`src/rtl/cm0_dap_cdc_pkg.sv`:
```
// Shared types and legal parameter limits for the DAP CDC capture bank.
package cm0_dap_cdc_pkg;

   typedef enum logic {
      ST_IDLE = 1'b0,
      ST_HOLD = 1'b1
   } cdc_state_t;

   localparam int WIDTH_MIN       = 1;
   localparam int WIDTH_MAX       = 32;
   localparam int SYNC_STAGES_MIN = 2;
   localparam int SYNC_STAGES_MAX = 4;

   function automatic bit cfg_legal(input int width, input int stages);
      return (width >= WIDTH_MIN) && (width <= WIDTH_MAX) &&
             (stages >= SYNC_STAGES_MIN) && (stages <= SYNC_STAGES_MAX);
   endfunction

endpackage

```
`src/rtl/cm0_dap_cdc_capt_bank_if.sv`:
```
// Toggle-handshake and consumer-side signals of the capture bank.
interface cm0_dap_cdc_capt_bank_if #(
   parameter int WIDTH = 8
);
   logic             reqtog;
   logic [WIDTH-1:0] regdi;
   logic             acktog;
   logic [WIDTH-1:0] regdo;
   logic             valid;
   logic             ready;
   logic             overrun;
   logic             ovrclr;

   modport master (
      output reqtog, regdi, ready, ovrclr,
      input  acktog, regdo, valid, overrun
   );

   modport slave (
      input  reqtog, regdi, ready, ovrclr,
      output acktog, regdo, valid, overrun
   );
endinterface

```
`src/rtl/cm0_dap_cdc_sync.sv`:
```
// Multi-flop synchroniser for a single-bit asynchronous level; clears to 0 on reset.
module cm0_dap_cdc_sync
   import cm0_dap_cdc_pkg::*;
#(
   parameter int STAGES = 2
) (
   input  logic regclk,
   input  logic regreset,
   input  logic d,
   output logic q
);

   logic [STAGES-1:0] chain;

   // NOTE: sequential state is written with non-blocking assignments so every
   // flop samples the pre-edge value of its neighbour.
   always_ff @(posedge regclk) begin
      if (regreset) begin
         chain <= '0;
      end else begin
         chain <= {chain[STAGES-2:0], d};
      end
   end

   assign q = chain[STAGES-1];

endmodule

```
`src/rtl/cm0_dap_cdc_capt_bank.sv`:
```
// Toggle-handshake CDC capture register with valid/ready consumer side.
// Optional sticky overrun detection is enabled by CM0_DAP_CDC_CAPT_OVERRUN_EN.
module cm0_dap_cdc_capt_bank
   import cm0_dap_cdc_pkg::*;
#(
   parameter int               PRESENT     = 1,
   parameter int               WIDTH       = 8,
   parameter int               SYNC_STAGES = 2,
   parameter logic [WIDTH-1:0] RESET_VAL   = {WIDTH{1'b1}}
) (
   input logic                      regclk,
   input logic                      regreset,
   cm0_dap_cdc_capt_bank_if.slave   bus
);

   if (!cfg_legal(WIDTH, SYNC_STAGES)) begin : g_cfg_check
      $error("cm0_dap_cdc_capt_bank: WIDTH or SYNC_STAGES out of range");
   end

   if (PRESENT != 0) begin : g_present

      cdc_state_t       state_q, state_d;
      logic [WIDTH-1:0] regdo_q, regdo_d;
      logic             valid_q, valid_d;
      logic             acktog_q, acktog_d;
      logic             req_seen_q, req_seen_d;
      logic             sync_out;
      logic             req_edge;
      logic             ovr_set;

      cm0_dap_cdc_sync #(
         .STAGES (SYNC_STAGES)
      ) u_sync (
         .regclk   (regclk),
         .regreset (regreset),
         .d        (bus.reqtog),
         .q        (sync_out)
      );

      // An unaccepted toggle stays visible here until IDLE consumes it.
      assign req_edge = sync_out ^ req_seen_q;

      always_ff @(posedge regclk) begin
         if (regreset) begin
            state_q    <= ST_IDLE;
            regdo_q    <= RESET_VAL;
            valid_q    <= 1'b0;
            acktog_q   <= 1'b0;
            req_seen_q <= 1'b0;
         end else begin
            state_q    <= state_d;
            regdo_q    <= regdo_d;
            valid_q    <= valid_d;
            acktog_q   <= acktog_d;
            req_seen_q <= req_seen_d;
         end
      end

      // NOTE: every output of this block is given a default first, so no
      // path leaves a signal unassigned and no latch is inferred.
      always_comb begin
         state_d    = state_q;
         regdo_d    = regdo_q;
         valid_d    = valid_q;
         acktog_d   = acktog_q;
         req_seen_d = req_seen_q;
         ovr_set    = 1'b0;

         unique case (state_q)
            ST_IDLE: begin
               if (req_edge) begin
                  regdo_d    = bus.regdi;
                  req_seen_d = sync_out;
                  valid_d    = 1'b1;
                  state_d    = ST_HOLD;
               end
            end
            ST_HOLD: begin
               if (bus.ready) begin
                  valid_d  = 1'b0;
                  acktog_d = ~acktog_q;
                  state_d  = ST_IDLE;
               end
               ovr_set = req_edge;
            end
            default: state_d = ST_IDLE;
         endcase
      end

      assign bus.regdo  = regdo_q;
      assign bus.valid  = valid_q;
      assign bus.acktog = acktog_q;

`ifdef CM0_DAP_CDC_CAPT_OVERRUN_EN
      logic overrun_q;

      always_ff @(posedge regclk) begin
         if (regreset) begin
            overrun_q <= 1'b0;
         end else if (ovr_set) begin
            overrun_q <= 1'b1;
         end else if (bus.ovrclr) begin
            overrun_q <= 1'b0;
         end
      end

      assign bus.overrun = overrun_q;
`else
      logic unused_ovr;
      assign unused_ovr  = &{1'b0, ovr_set, bus.ovrclr};
      assign bus.overrun = 1'b0;
`endif

   end else begin : g_absent

      logic unused_in;
      assign unused_in = &{1'b0, regclk, regreset, bus.reqtog, bus.regdi,
                           bus.ready, bus.ovrclr};

      assign bus.regdo   = RESET_VAL;
      assign bus.valid   = 1'b0;
      assign bus.acktog  = 1'b0;
      assign bus.overrun = 1'b0;

   end

endmodule
```
`src/flat_wrapper.sv`:
```
// flat-port wrapper written by rule: the top's interface ports become plain ports
module cm0_dap_cdc_capt_bank_flat import cm0_dap_cdc_pkg::*;
#(
   parameter int               PRESENT     = 1,
   parameter int               WIDTH       = 8,
   parameter int               SYNC_STAGES = 2,
   parameter logic [WIDTH-1:0] RESET_VAL   = {WIDTH{1'b1}}
)
  (regclk, regreset, bus_reqtog, bus_regdi, bus_ready, bus_ovrclr, bus_acktog, bus_regdo, bus_valid, bus_overrun);
  cm0_dap_cdc_capt_bank_if #(.WIDTH(WIDTH)) bus_i ();
  input logic regclk;
  input logic regreset;
  input wire logic [$bits(bus_i.reqtog)-1:0] bus_reqtog;
  input wire logic [$bits(bus_i.regdi)-1:0] bus_regdi;
  input wire logic [$bits(bus_i.ready)-1:0] bus_ready;
  input wire logic [$bits(bus_i.ovrclr)-1:0] bus_ovrclr;
  output wire logic [$bits(bus_i.acktog)-1:0] bus_acktog;
  output wire logic [$bits(bus_i.regdo)-1:0] bus_regdo;
  output wire logic [$bits(bus_i.valid)-1:0] bus_valid;
  output wire logic [$bits(bus_i.overrun)-1:0] bus_overrun;
  assign bus_i.reqtog = bus_reqtog;
  assign bus_i.regdi = bus_regdi;
  assign bus_i.ready = bus_ready;
  assign bus_i.ovrclr = bus_ovrclr;
  assign bus_acktog = bus_i.acktog;
  assign bus_regdo = bus_i.regdo;
  assign bus_valid = bus_i.valid;
  assign bus_overrun = bus_i.overrun;
  cm0_dap_cdc_capt_bank #(.PRESENT(PRESENT), .WIDTH(WIDTH), .SYNC_STAGES(SYNC_STAGES), .RESET_VAL(RESET_VAL)) u_core (.regclk(regclk), .regreset(regreset), .bus(bus_i));
endmodule
```
`config.mk`:
```
export PLATFORM = asap7
export DESIGN_NAME = cm0_dap_cdc_capt_bank_flat
export DESIGN_NICKNAME = d
export VERILOG_FILES = /design/src/rtl/cm0_dap_cdc_pkg.sv /design/src/rtl/cm0_dap_cdc_capt_bank_if.sv /design/src/rtl/cm0_dap_cdc_sync.sv /design/src/rtl/cm0_dap_cdc_capt_bank.sv /design/src/flat_wrapper.sv
export SDC_FILE = /design/constraint.sdc
export NUM_CORES = 1
export LEC_CHECK = 0
export BUFFER_PORTS_ARGS = -buffer_cell BUFx2_ASAP7_75t_R
export CAP_MARGIN = 20
export CORE_MARGIN = 0.75
export CORE_UTILIZATION = 53
export CORNER = BC
export CTS_CLUSTER_SIZE = 12
export DETAILED_ROUTE_END_ITERATION = 7
export GPL_ROUTABILITY_DRIVEN = 0
export PLACE_DENSITY = 0.89
export SLEW_MARGIN = 20
export SYNTH_ARGS = -nofsm -noshare
export SYNTH_HDL_FRONTEND = slang
export SYNTH_HIERARCHICAL = 1
export SYNTH_MINIMUM_KEEP_SIZE = 0
export SYNTH_SLANG_ARGS = --single-unit
```
`constraint.sdc`:
```
# times in ps, capacitances in fF
create_clock -name regclk -period 280 [get_ports regclk]
set_input_delay 14 -clock regclk [delete_from_list [all_inputs] [get_ports regclk]]
set_output_delay 14 -clock regclk [all_outputs]
set_load 1 [all_outputs]
```
==> results of run 1 <==
## final cells by class
class | count | area (sq um)
clock buffers | 4 | 0.335
inverters | 15 | 0.685
well taps | 30 | 0.875
flip-flops and latches | 14 | 4.08
fillers | 96 | 5.19
repair buffers | 22 | 1.60
tie cells | 1 | 0.0437
multi-input cells | 37 | 3.81
## cell usage in the layout, fill, tap and decap left out
| master | count |
|---|---|
| OR3x1 | 1 |
| AOI211x1 | 1 |
| NOR2x2 | 1 |
| TIELOx1 | 1 |
| BUFx4f | 1 |
| BUFx2 | 25 |
| OA21x2 | 10 |
| NOR2x1 | 2 |
| AND3x1 | 1 |
| INVx2 | 2 |
| AND2x4 | 1 |
| XOR2x2 | 1 |
| INVx1 | 13 |
| OR4x1 | 8 |
| OA211x2 | 1 |
| NAND2x1 | 9 |
| AO21x1 | 1 |
| DFFHQNx1 | 14 |
## stage by stage
stage               setup slack [ps]  cell area (sq um)  cells  hold WS, ps  utilization
global placement                 147               11.0    118         28.8        0.663
detailed placement               147               11.0    118         28.9        0.663
finish                           151               11.4    123       0.0691        0.688
CTS                              153               11.4    123        0.209        0.688
global route                     147               11.4    123        0.476        0.688
floorplan                        156               9.07     71         9.21            -
## report_power, final
| group | internal [mW] | switching (mW) | leakage, nW |
|---|---|---|---|
| sequential | 0.0830 | 0.00400 | 2.01 |
| clock | 0.0230 | 0.0250 | 0.217 |
| combinational | 0.0158 | 0.0151 | 4.91 |
| total | 0.122 | 0.0440 | 7.14 |
## kinds of logic (layout without fill, tap and decap cells)
| family | Yosys count | count (layout) | synth area share |
|---|---|---|---|
| XOR/XNOR | 1 | 1 | 0.0177 |
| buffers and inverters | 19 | 41 | 0.125 |
| AND/OR/NAND/NOR | 23 | 23 | 0.248 |
| flip-flops | 14 | 14 | 0.450 |
| AO/OA/AOI/OAI | 13 | 13 | 0.154 |
| other | 1 | 1 | 0.00482 |
## flip-flops by register name, indices dropped and copies added (netlist names)
name / count
u_core/g_present.u_sync/chain: 2
u_core/bus.regdo: 8
u_core/g_present.state_q: 1
u_core/bus.valid: 1
u_core/g_present.req_seen_q: 1
u_core/bus.acktog: 1
## metal layers
layer,up-vias,track usage
M1,268,-
M4,13,0.0235
M5,0,0.0382
M3,32,0.115
M7,-,0
M2,293,0.129
M6,0,0
## worst max-delay path: cells and delay by family, from the launching register on
family                    cells  cell delay, ps
DFF                           1              37
and+or+nand+nor               1              20
AOI/OAI and AO/OA             1              21
xor gates and xnor gates      1              33
buffers and inverters         1              11
## timing repair
item	in CTS	in global routing
endpoints found under the hold margin	1	0
hold buffers	1	0
setup buffers	0	0
## worst max-delay path by stage
stage                                                     to                                        start
finish                      u_core/bus.regdo[0]$_SDFFE_PP1P_  u_core/g_present.u_sync/chain[1]$_SDFF_PP0_
global route                u_core/bus.regdo[6]$_SDFFE_PP1P_  u_core/g_present.u_sync/chain[1]$_SDFF_PP0_
CTS                         u_core/bus.regdo[6]$_SDFFE_PP1P_  u_core/g_present.u_sync/chain[1]$_SDFF_PP0_
detailed placement  u_core/g_present.req_seen_q$_SDFFE_PP0P_                                     regreset
global placement    u_core/g_present.req_seen_q$_SDFFE_PP0P_                                     regreset
floorplan                   u_core/bus.regdo[0]$_SDFFE_PP1P_     u_core/g_present.req_seen_q$_SDFFE_PP0P_
==> impl_results.md, run 1 <==
* Status: finished, final reports clean
* Layout cell share with drive strength beyond 1 at 0.452
* First-pass iteration count of the detailed router at 2
* Post-Route WL at 134 um
* WP data required at 305 ps
* Area grow syn2layout at 26.0%
* Netlist cell types at 19
* Slew headroom at 0.767
* Max Cap Viol at 0
* Crit-path max FO at 10
* Top cells by area, synth: DFFHQNx1, OA21x2, OR4x1, NAND2x1, INVx1
* Register area share after synthesis at 0.450
* CP cell instances: INVx1 -> XOR2x2 -> NOR2x2 -> OA21x2
* Total congestion overflow at 0
* Final TNS setup at 0 ps
* Peak Freq at 7.73 GHz
* DR vias at 606
* Final setup fails at 0
* Antenna cell count at 0
* Initial DRC Count at 11
* Slew at the pin closest to its max-slew limit at 74.4 ps
* Hold path start: regreset
* CP max stage cell: DFFHQNx1
* Buffers on Ports at 21
* Routed wl M4 at 12 um
* Clock skew at 1.65 ps
* # DRC at 0
* CTS tree: done
* Final nets at 107
* Share of the synthesized area in the top cell type at 0.450
* Unrepaired setup endpoints after global routing: false
* Starting density of the core at 0.546
* Clock Path Buffers at 2
* Most common cell in the netlist: DFFHQNx1
* Tot Pwr at 166 uW
* Full die area at 31.8 sq um
* Most used DFF post-synth: DFFHQNx1
* R2R Path End: u_core/bus.regdo[0]$_SDFFE_PP1P_
* Leakage at 7.14 nW
* Power density cells at 14500 mW/mm^2
* Seq cells post-synth at 14
* Endpoint class of the critical path: flip-flop
* Vias in the first global route at 648
* Post-Syn Area at 9.07 sq um
* Arrival time worst endpoint at 154 ps
* Wl on M2 at 55 um
* Reg-to-reg slack, setup at 151 ps
* Number of I/O pins at 24
* Worst hold endpoint: u_core/bus.valid$_SDFFE_PP0P_
* Post_cts resized at 0
* Reg2reg path depth at 4
* DPL Wire Length at 102 um
* Min-Delay Path Class: primary input to flip-flop
* Hold path cells at 2
* Vias/cell at 4.93
* Die H at 5.64 um
* Clock sinks at 14
* Avg WL per Cell at 1.09 um
* Top Layer Used: M5
* Syn nets at 84
* Final worst path period need at 129 ps
* Core area at 16.6 sq um
* Largest net degree at the start of global routing at 14
* Clock slew at reported path FFs at 19 ps
* WS Path Type: flip-flop to flip-flop
* CP startpoint kind: flip-flop
* Ys Warns at 34
* Dominant cell type by area after synthesis: DFFHQNx1
* # rows at 15
* FFs w/ async S/R, synth at 0
* Final period util at 0.462
* Worst r2r src: u_core/g_present.u_sync/chain[1]$_SDFF_PP0_
* DIE WIDTH at 5.64 um
* Final number of hold-violating endpoints at 0
* Skew-Pair Late Insertion Delay at 31 ps
* CTS H-tree depth at 1
* Synth Instances at 71
* Max IR drop VDD at 3430 uV
* First-pass GRT wire length at 230 um
* Gr usage total at 0.0622
* CTS root buf: BUFx2
* Top cells by count, synth: DFFHQNx1, INVx1, OA21x2, NAND2x1, OR4x1
* Syn_area_per_cell at 0.128 sq um
* Cts bufs inserted at 3
* Antenna Violating Nets Remaining at 0
* Largest stage delay on the critical path at 37 ps
* Max-slew violation count at 0
* DR WL M3 at 58 um
(Power assumes the default switching activity.)
==> inputs of run 2 (changes only) <==
Settings changed: CORE_ASPECT_RATIO set to 0.9, CORE_UTILIZATION 53 to 49, PLACE_DENSITY 0.89 to 0.84.
Clock period 280 ps to 128 ps, I/O delays scaled along.
==> impl_results.md, run 2 (synthesis gave the netlist of run 1 again) <==
* Antenna cell count at 0
* Hold path cells at 3
* Slew headroom at 0.761
* Gr usage total at 0.0611
* Buffers on Ports at 21
* Max IR drop VDD at 7560 uV
* Final number of hold-violating endpoints at 0
* Post-Place Cells at 120
* Max reg flops at 8
* Largest stage delay on the critical path at 48 ps
* Clock sinks at 14
* Worst r2r src: u_core/g_present.req_seen_q$_SDFFE_PP0P_
* Clock power frac at 0.234
* R2R Path End: u_core/bus.regdo[0]$_SDFFE_PP1P_
* Vias in the first global route at 680
* CTS H-tree depth at 1
* Slew at the pin closest to its max-slew limit at 76.5 ps
* Initial DRC Count at 9
* CTS tree: done
* Min-Delay Path Class: primary input to flip-flop
* Switching pwr at 95.6 uW
* # rows at 14
* DR vias at 671
* Most frequent cells in the layout: BUFx2, DFFHQNx1, INVx1
* Skew-Pair Late Insertion Delay at 30 ps
* Antenna Violating Nets Remaining at 0
* Final setup fails at 0
* Placement Cell Area at 11.3 sq um
* Largest net degree at the start of global routing at 14
* Clock Path Buffers at 2
* Avg WL per Cell at 1.16 um
* Post-route cell area at 12.0 sq um
* Final nets at 115
* Max-slew violation count at 0
* Core area at 16.9 sq um
* Clock slew at reported path FFs at 17 ps
* Reg2reg path depth at 3
* Full die area at 33.7 sq um
* Crit-path max FO at 6
* Number of I/O pins at 24
* Status: finished, final reports clean
* CTS root buf: BUFx2
* DIE WIDTH at 6.03 um
* CP max stage cell: DFFHQNx1
* Max Cap Viol at 0
* Worst hold endpoint: u_core/g_present.u_sync/chain[1]$_SDFF_PP0_
* # DRC at 0
* Final period util at 0.962
* Unrepaired setup endpoints after global routing: true
* Endpoint class of the critical path: flip-flop
* Commonest non-fill, non-tap cell in the layout: BUFx2
* Logic pwr share at 0.223
* Int Power at 256 uW
* Hold path start: regreset
* First-pass iteration count of the detailed router at 2
* Layout cell share with drive strength beyond 1 at 0.480
* WS Path Type: flip-flop to flip-flop
* Power density cells at 29200 mW/mm^2
* Starting density of the core at 0.535
* DPL Wire Length at 102 um
* CP cell instances: XOR2x2 -> NOR2x1 -> OA21x2
* CP startpoint kind: flip-flop
* Reg-to-reg slack, setup at 5 ps
* Vias/cell at 5.24
* Arrival time worst endpoint at 147 ps
* Sequential share of power at 0.543
* Final Hold Slack at 1.12 ps
* Area grow syn2layout at 32.6%
* Non-Filler Instances at 128
* Leakage at 7.80 nW
* Final worst path period need at 123 ps
* Total congestion overflow at 0
* WP data required at 152 ps
* Post-Route WL at 148 um
* Cts bufs inserted at 3
* Clock skew at 1.14 ps
* Peak Freq at 8.12 GHz
* Setup ws final at 4.89 ps
* Sw frac at 0.272
* First-pass GRT wire length at 251 um
* Die H at 5.58 um
* Fin util at 0.710
* Placement Setup Slack at -1.09 ps
[run 2: cell count changes in the layout (fill, tap and decap cells not counted)]
cell,before,now
BUFx2,25,27
BUFx3,0,4
BUFx4f,1,0
INVx1,13,12
INVx2,2,3
NOR2x1,2,3
XOR2x1,0,1
[run 2: power groups by stage]
stage                     registers, mW  clock network [mW]  logic, mW
after CTS                         0.190              0.0826     0.0754
after detailed placement          0.196                   0     0.0731
after global routing              0.191              0.0879     0.0828
after floorplan                   0.196                   0     0.0507
after global placement            0.196                   0     0.0727
final                             0.191              0.0821     0.0782
[run 2: per-stage QoR]
step | TNS (ps) | power [mW]
3_5_place_dp | -8.83 | 0.269
6_report | 0 | 0.351
5_1_grt | -0.819 | 0.362
4_1_cts | 0 | 0.348
3_3_place_gp | -3.23 | 0.269
2_1_floorplan | 0 | 0.247
[run 2: repair_timing]
| item | 4_1_cts | 5_1_grt |
|---|---|---|
| gates resized for setup | 0 | 1 |
| setup endpoints to repair | 0 | 9 |
| hold endpoints to repair | 3 | 0 |
| hold buffers | 3 | 0 |
| setup buffers | 0 | 0 |
[run 2: cell type report]
type                            instances  area (sq um)
Clock buffer                            3         0.219
Fill cell                              95          4.91
Tie cell                                1        0.0437
Sequential cell                        14          4.08
Tap cell                               28         0.816
Timing Repair Buffer                   28          2.10
Multi-Input combinational cell         39          4.07
Inverter                               15         0.700
[run 2: worst max path at each step]
stage,depth (start not counted),from,end
finish,3,u_core/g_present.req_seen_q$_SDFFE_PP0P_,u_core/bus.regdo[0]$_SDFFE_PP1P_
global route,3,u_core/g_present.req_seen_q$_SDFFE_PP0P_,u_core/bus.regdo[0]$_SDFFE_PP1P_
CTS,4,u_core/g_present.u_sync/chain[1]$_SDFF_PP0_,u_core/bus.regdo[1]$_SDFFE_PP1P_
detailed placement,4,u_core/g_present.u_sync/chain[1]$_SDFF_PP0_,u_core/bus.regdo[6]$_SDFFE_PP1P_
global placement,4,u_core/g_present.u_sync/chain[1]$_SDFF_PP0_,u_core/bus.regdo[6]$_SDFFE_PP1P_
floorplan,3,u_core/g_present.req_seen_q$_SDFFE_PP0P_,u_core/bus.regdo[0]$_SDFFE_PP1P_
[run 2: layer usage]
layer  global-route usage  up-vias  wire length [um]
M1                      -      283                 -
M2                  0.123      337                59
M3                  0.114       38                65
M4                 0.0342       13                16
M5                 0.0310        0                 6
M6                      0        0                 0
M7                      0        -                 0
[run 2: worst max-delay path: cells and delay by family, from the launching register on]
| kind | cells | cell delay [ps] |
|---|---|---|
| flip-flops | 1 | 48 |
| XOR/XNOR | 1 | 32 |
| AO/OA/AOI/OAI | 1 | 20 |
| AND/OR/NAND/NOR | 1 | 16 |
==> inputs of run 3 (changes only) <==
Settings changed: CORE_ASPECT_RATIO 0.9 to unset, CORE_UTILIZATION 49 to 51, CTS_BUF_LIST set to BUFx8_ASAP7_75t_R, PLACE_DENSITY 0.84 to 0.88, SYNTH_HIERARCHICAL 1 to unset, SYNTH_MINIMUM_KEEP_SIZE 0 to unset.
==> impl_results.md, run 3 <==
* FFs w/ async S/R, synth at 0
* Largest family of logic cells by synthesized area: compound AO/OA/AOI/OAI gates
* Unrepaired setup endpoints after global routing: true
* Total congestion overflow at 0
* Antenna Violating Nets Remaining at 0
* Syn_area_per_cell at 0.124 sq um
* Seq cells post-synth at 14
* Peak Freq at 7.90 GHz
* Cts bufs inserted at 3
* Number of I/O pins at 24
* Full die area at 31.4 sq um
* Skew-Pair Late Insertion Delay at 33 ps
* Starting density of the core at 0.561
* Vias in the first global route at 687
* Dominant cell type by area after synthesis: DFFHQNx1
* Slew at the pin closest to its max-slew limit at 45.8 ps
* Max-slew violation count at 0
* Antenna cell count at 0
* Crit-path max FO at 10
* Most used DFF post-synth: DFFHQNx1
* Largest net degree at the start of global routing at 11
* WS Path Type: flip-flop to flip-flop
* First-pass iteration count of the detailed router at 2
* Area grow syn2layout at 39.2%
* Clock skew at 1.03 ps
* Share of the synthesized area in the top cell type at 0.475
* Max Cap Viol at 0
* Register area share after synthesis at 0.475
* DIE WIDTH at 5.60 um
* Initial DRC Count at 8
* Top cells by area, synth: DFFHQNx1, AO21x1, AO21x2, OR3x1, INVx1
* Final number of hold-violating endpoints at 0
* Clock slew at reported path FFs at 10 ps
* # rows at 14
* Compound-Gate Fraction of Synth Area at 0.248
* Post_cts resized at 0
* Tot Pwr at 481 uW
* Clock Path Buffers at 2
* Leakage at 7.74 nW
* DPL Wire Length at 104 um
* Core area at 15.3 sq um
* Avg WL per Cell at 1.18 um
* Endpoint class of the critical path: flip-flop
* Syn nets at 82
* Post-Route WL at 149 um
* Post-Syn Area at 8.59 sq um
* Commonest non-fill, non-tap cell in the layout: BUFx2
* Ys Warns at 1
* CP startpoint: u_core.g_present.u_sync.chain[1]$_SDFF_PP0_
* Worst r2r src: u_core.g_present.u_sync.chain[1]$_SDFF_PP0_
* Vias/cell at 5.28
* Reg-to-reg slack, setup at 1 ps
* DR vias at 665
* CTS root buf: BUFx8
* Final Hold Slack at 5.79 ps
* Final TNS setup at 0 ps
* CTS tree: done
* Netlist cell types at 17
* Final period util at 0.988
* Max IR drop VDD at 10600 uV
* Layout cell share with drive strength beyond 1 at 0.480
* Power density cells at 40200 mW/mm^2
* First-pass GRT wire length at 259 um
* Synth Instances at 69
* Post CTS Setup Buffer Count at 0
* Most frequent cells in the layout: BUFx2, DFFHQNx1, INVx1
* Final worst path period need at 127 ps
* Max reg flops at 8
* R2R Path End: u_core.bus.regdo[2]$_SDFFE_PP1P_
* # DRC at 0
* Gr usage total at 0.0689
* WP data required at 153 ps
* Slew headroom at 0.857
* Status: finished, final reports clean
* CTS H-tree depth at 1
* Top cells by count, synth: DFFHQNx1, INVx1, AO21x1, OR3x1, AO21x2
* Clock sinks at 14
* Adder and majority gate portion of the synthesized area at 0
* Simple-Gate Fraction of Synth Area at 0.132
* Worst Setup EP: u_core.bus.regdo[2]$_SDFFE_PP1P_
* Die H at 5.60 um
* Min-Delay Path Class: primary input to flip-flop
* XOR/XNOR Fraction of Synth Area at 0.0390
* Final setup fails at 0
* Arrival time worst endpoint at 152 ps
* Final nets at 112
* CP startpoint kind: flip-flop
* Most common cell in the netlist: DFFHQNx1
* Reg2reg path depth at 3
* Buffers on Ports at 21
## run 3: metrics by stage
step           cells  utilization  setup slack [ps]  instance area (sq um)
2_1_floorplan     69            -              1.43                   8.59
3_3_place_gp     118        0.716             -2.14                   11.0
3_5_place_dp     118        0.716             -3.67                   11.0
4_1_cts          126        0.781             0.755                   12.0
5_1_grt          126        0.781          -0.00724                   12.0
6_report         126        0.781              1.48                   12.0
## run 3: final cells by class
| class | count | area (sq um) |
|---|---|---|
| clock buffer | 4 | 0.700 |
| fill | 78 | 3.35 |
| inverter | 14 | 0.627 |
| multi-input combinational | 37 | 3.60 |
| sequential | 14 | 4.08 |
| tap | 28 | 0.816 |
| tie | 1 | 0.0437 |
| timing repair buffer | 28 | 2.08 |
## run 3: report_power, final
group	internal, mW	leakage [nW]	switching (mW)	total, mW
combinational	0.0482	5.13	0.0410	0.0892
clock	0.141	0.609	0.0585	0.199
sequential	0.186	2.00	0.00643	0.192
## run 3: worst min path at each step
stage,endpoint,startpoint,slack (ps),cells past startpoint
final,u_core.g_present.u_sync.chain[1]$_SDFF_PP0_,regreset,6,3
after global routing,u_core.g_present.u_sync.chain[1]$_SDFF_PP0_,regreset,7,3
after CTS,u_core.g_present.u_sync.chain[1]$_SDFF_PP0_,regreset,5,3
after detailed placement,u_core.g_present.u_sync.chain[0]$_SDFF_PP0_,bus_reqtog,21,2
after global placement,u_core.g_present.u_sync.chain[0]$_SDFF_PP0_,bus_reqtog,21,2
after floorplan,u_core.g_present.u_sync.chain[0]$_SDFF_PP0_,bus_reqtog,9,1
## run 3: per-layer routing
metal	vias to the layer above	routed length, um	track usage
M7	-	0	0
M5	0	8	0.0336
M4	13	22	0.0367
M6	0	0	0
M3	47	67	0.132
M1	277	-	-
M2	328	51	0.138
## run 3: critical path, cell delays in order, from the launching register on
cell and delay, ps:
DFFHQNx1 46, XOR2x2 40, AO21x1 17, AO21x2 15
## run 3: kinds of logic after synthesis
logic type,count (synthesis)
AO/OA/AOI/OAI,22
XOR/XNOR,2
buffers and inverters,17
flip-flops,14
other,1
AND/OR/NAND/NOR,13
## run 3: timing repair
action                     4_1_cts  5_1_grt
hold endpoints to repair         9        0
hold buffers                     4        0
setup endpoints to repair        0        8
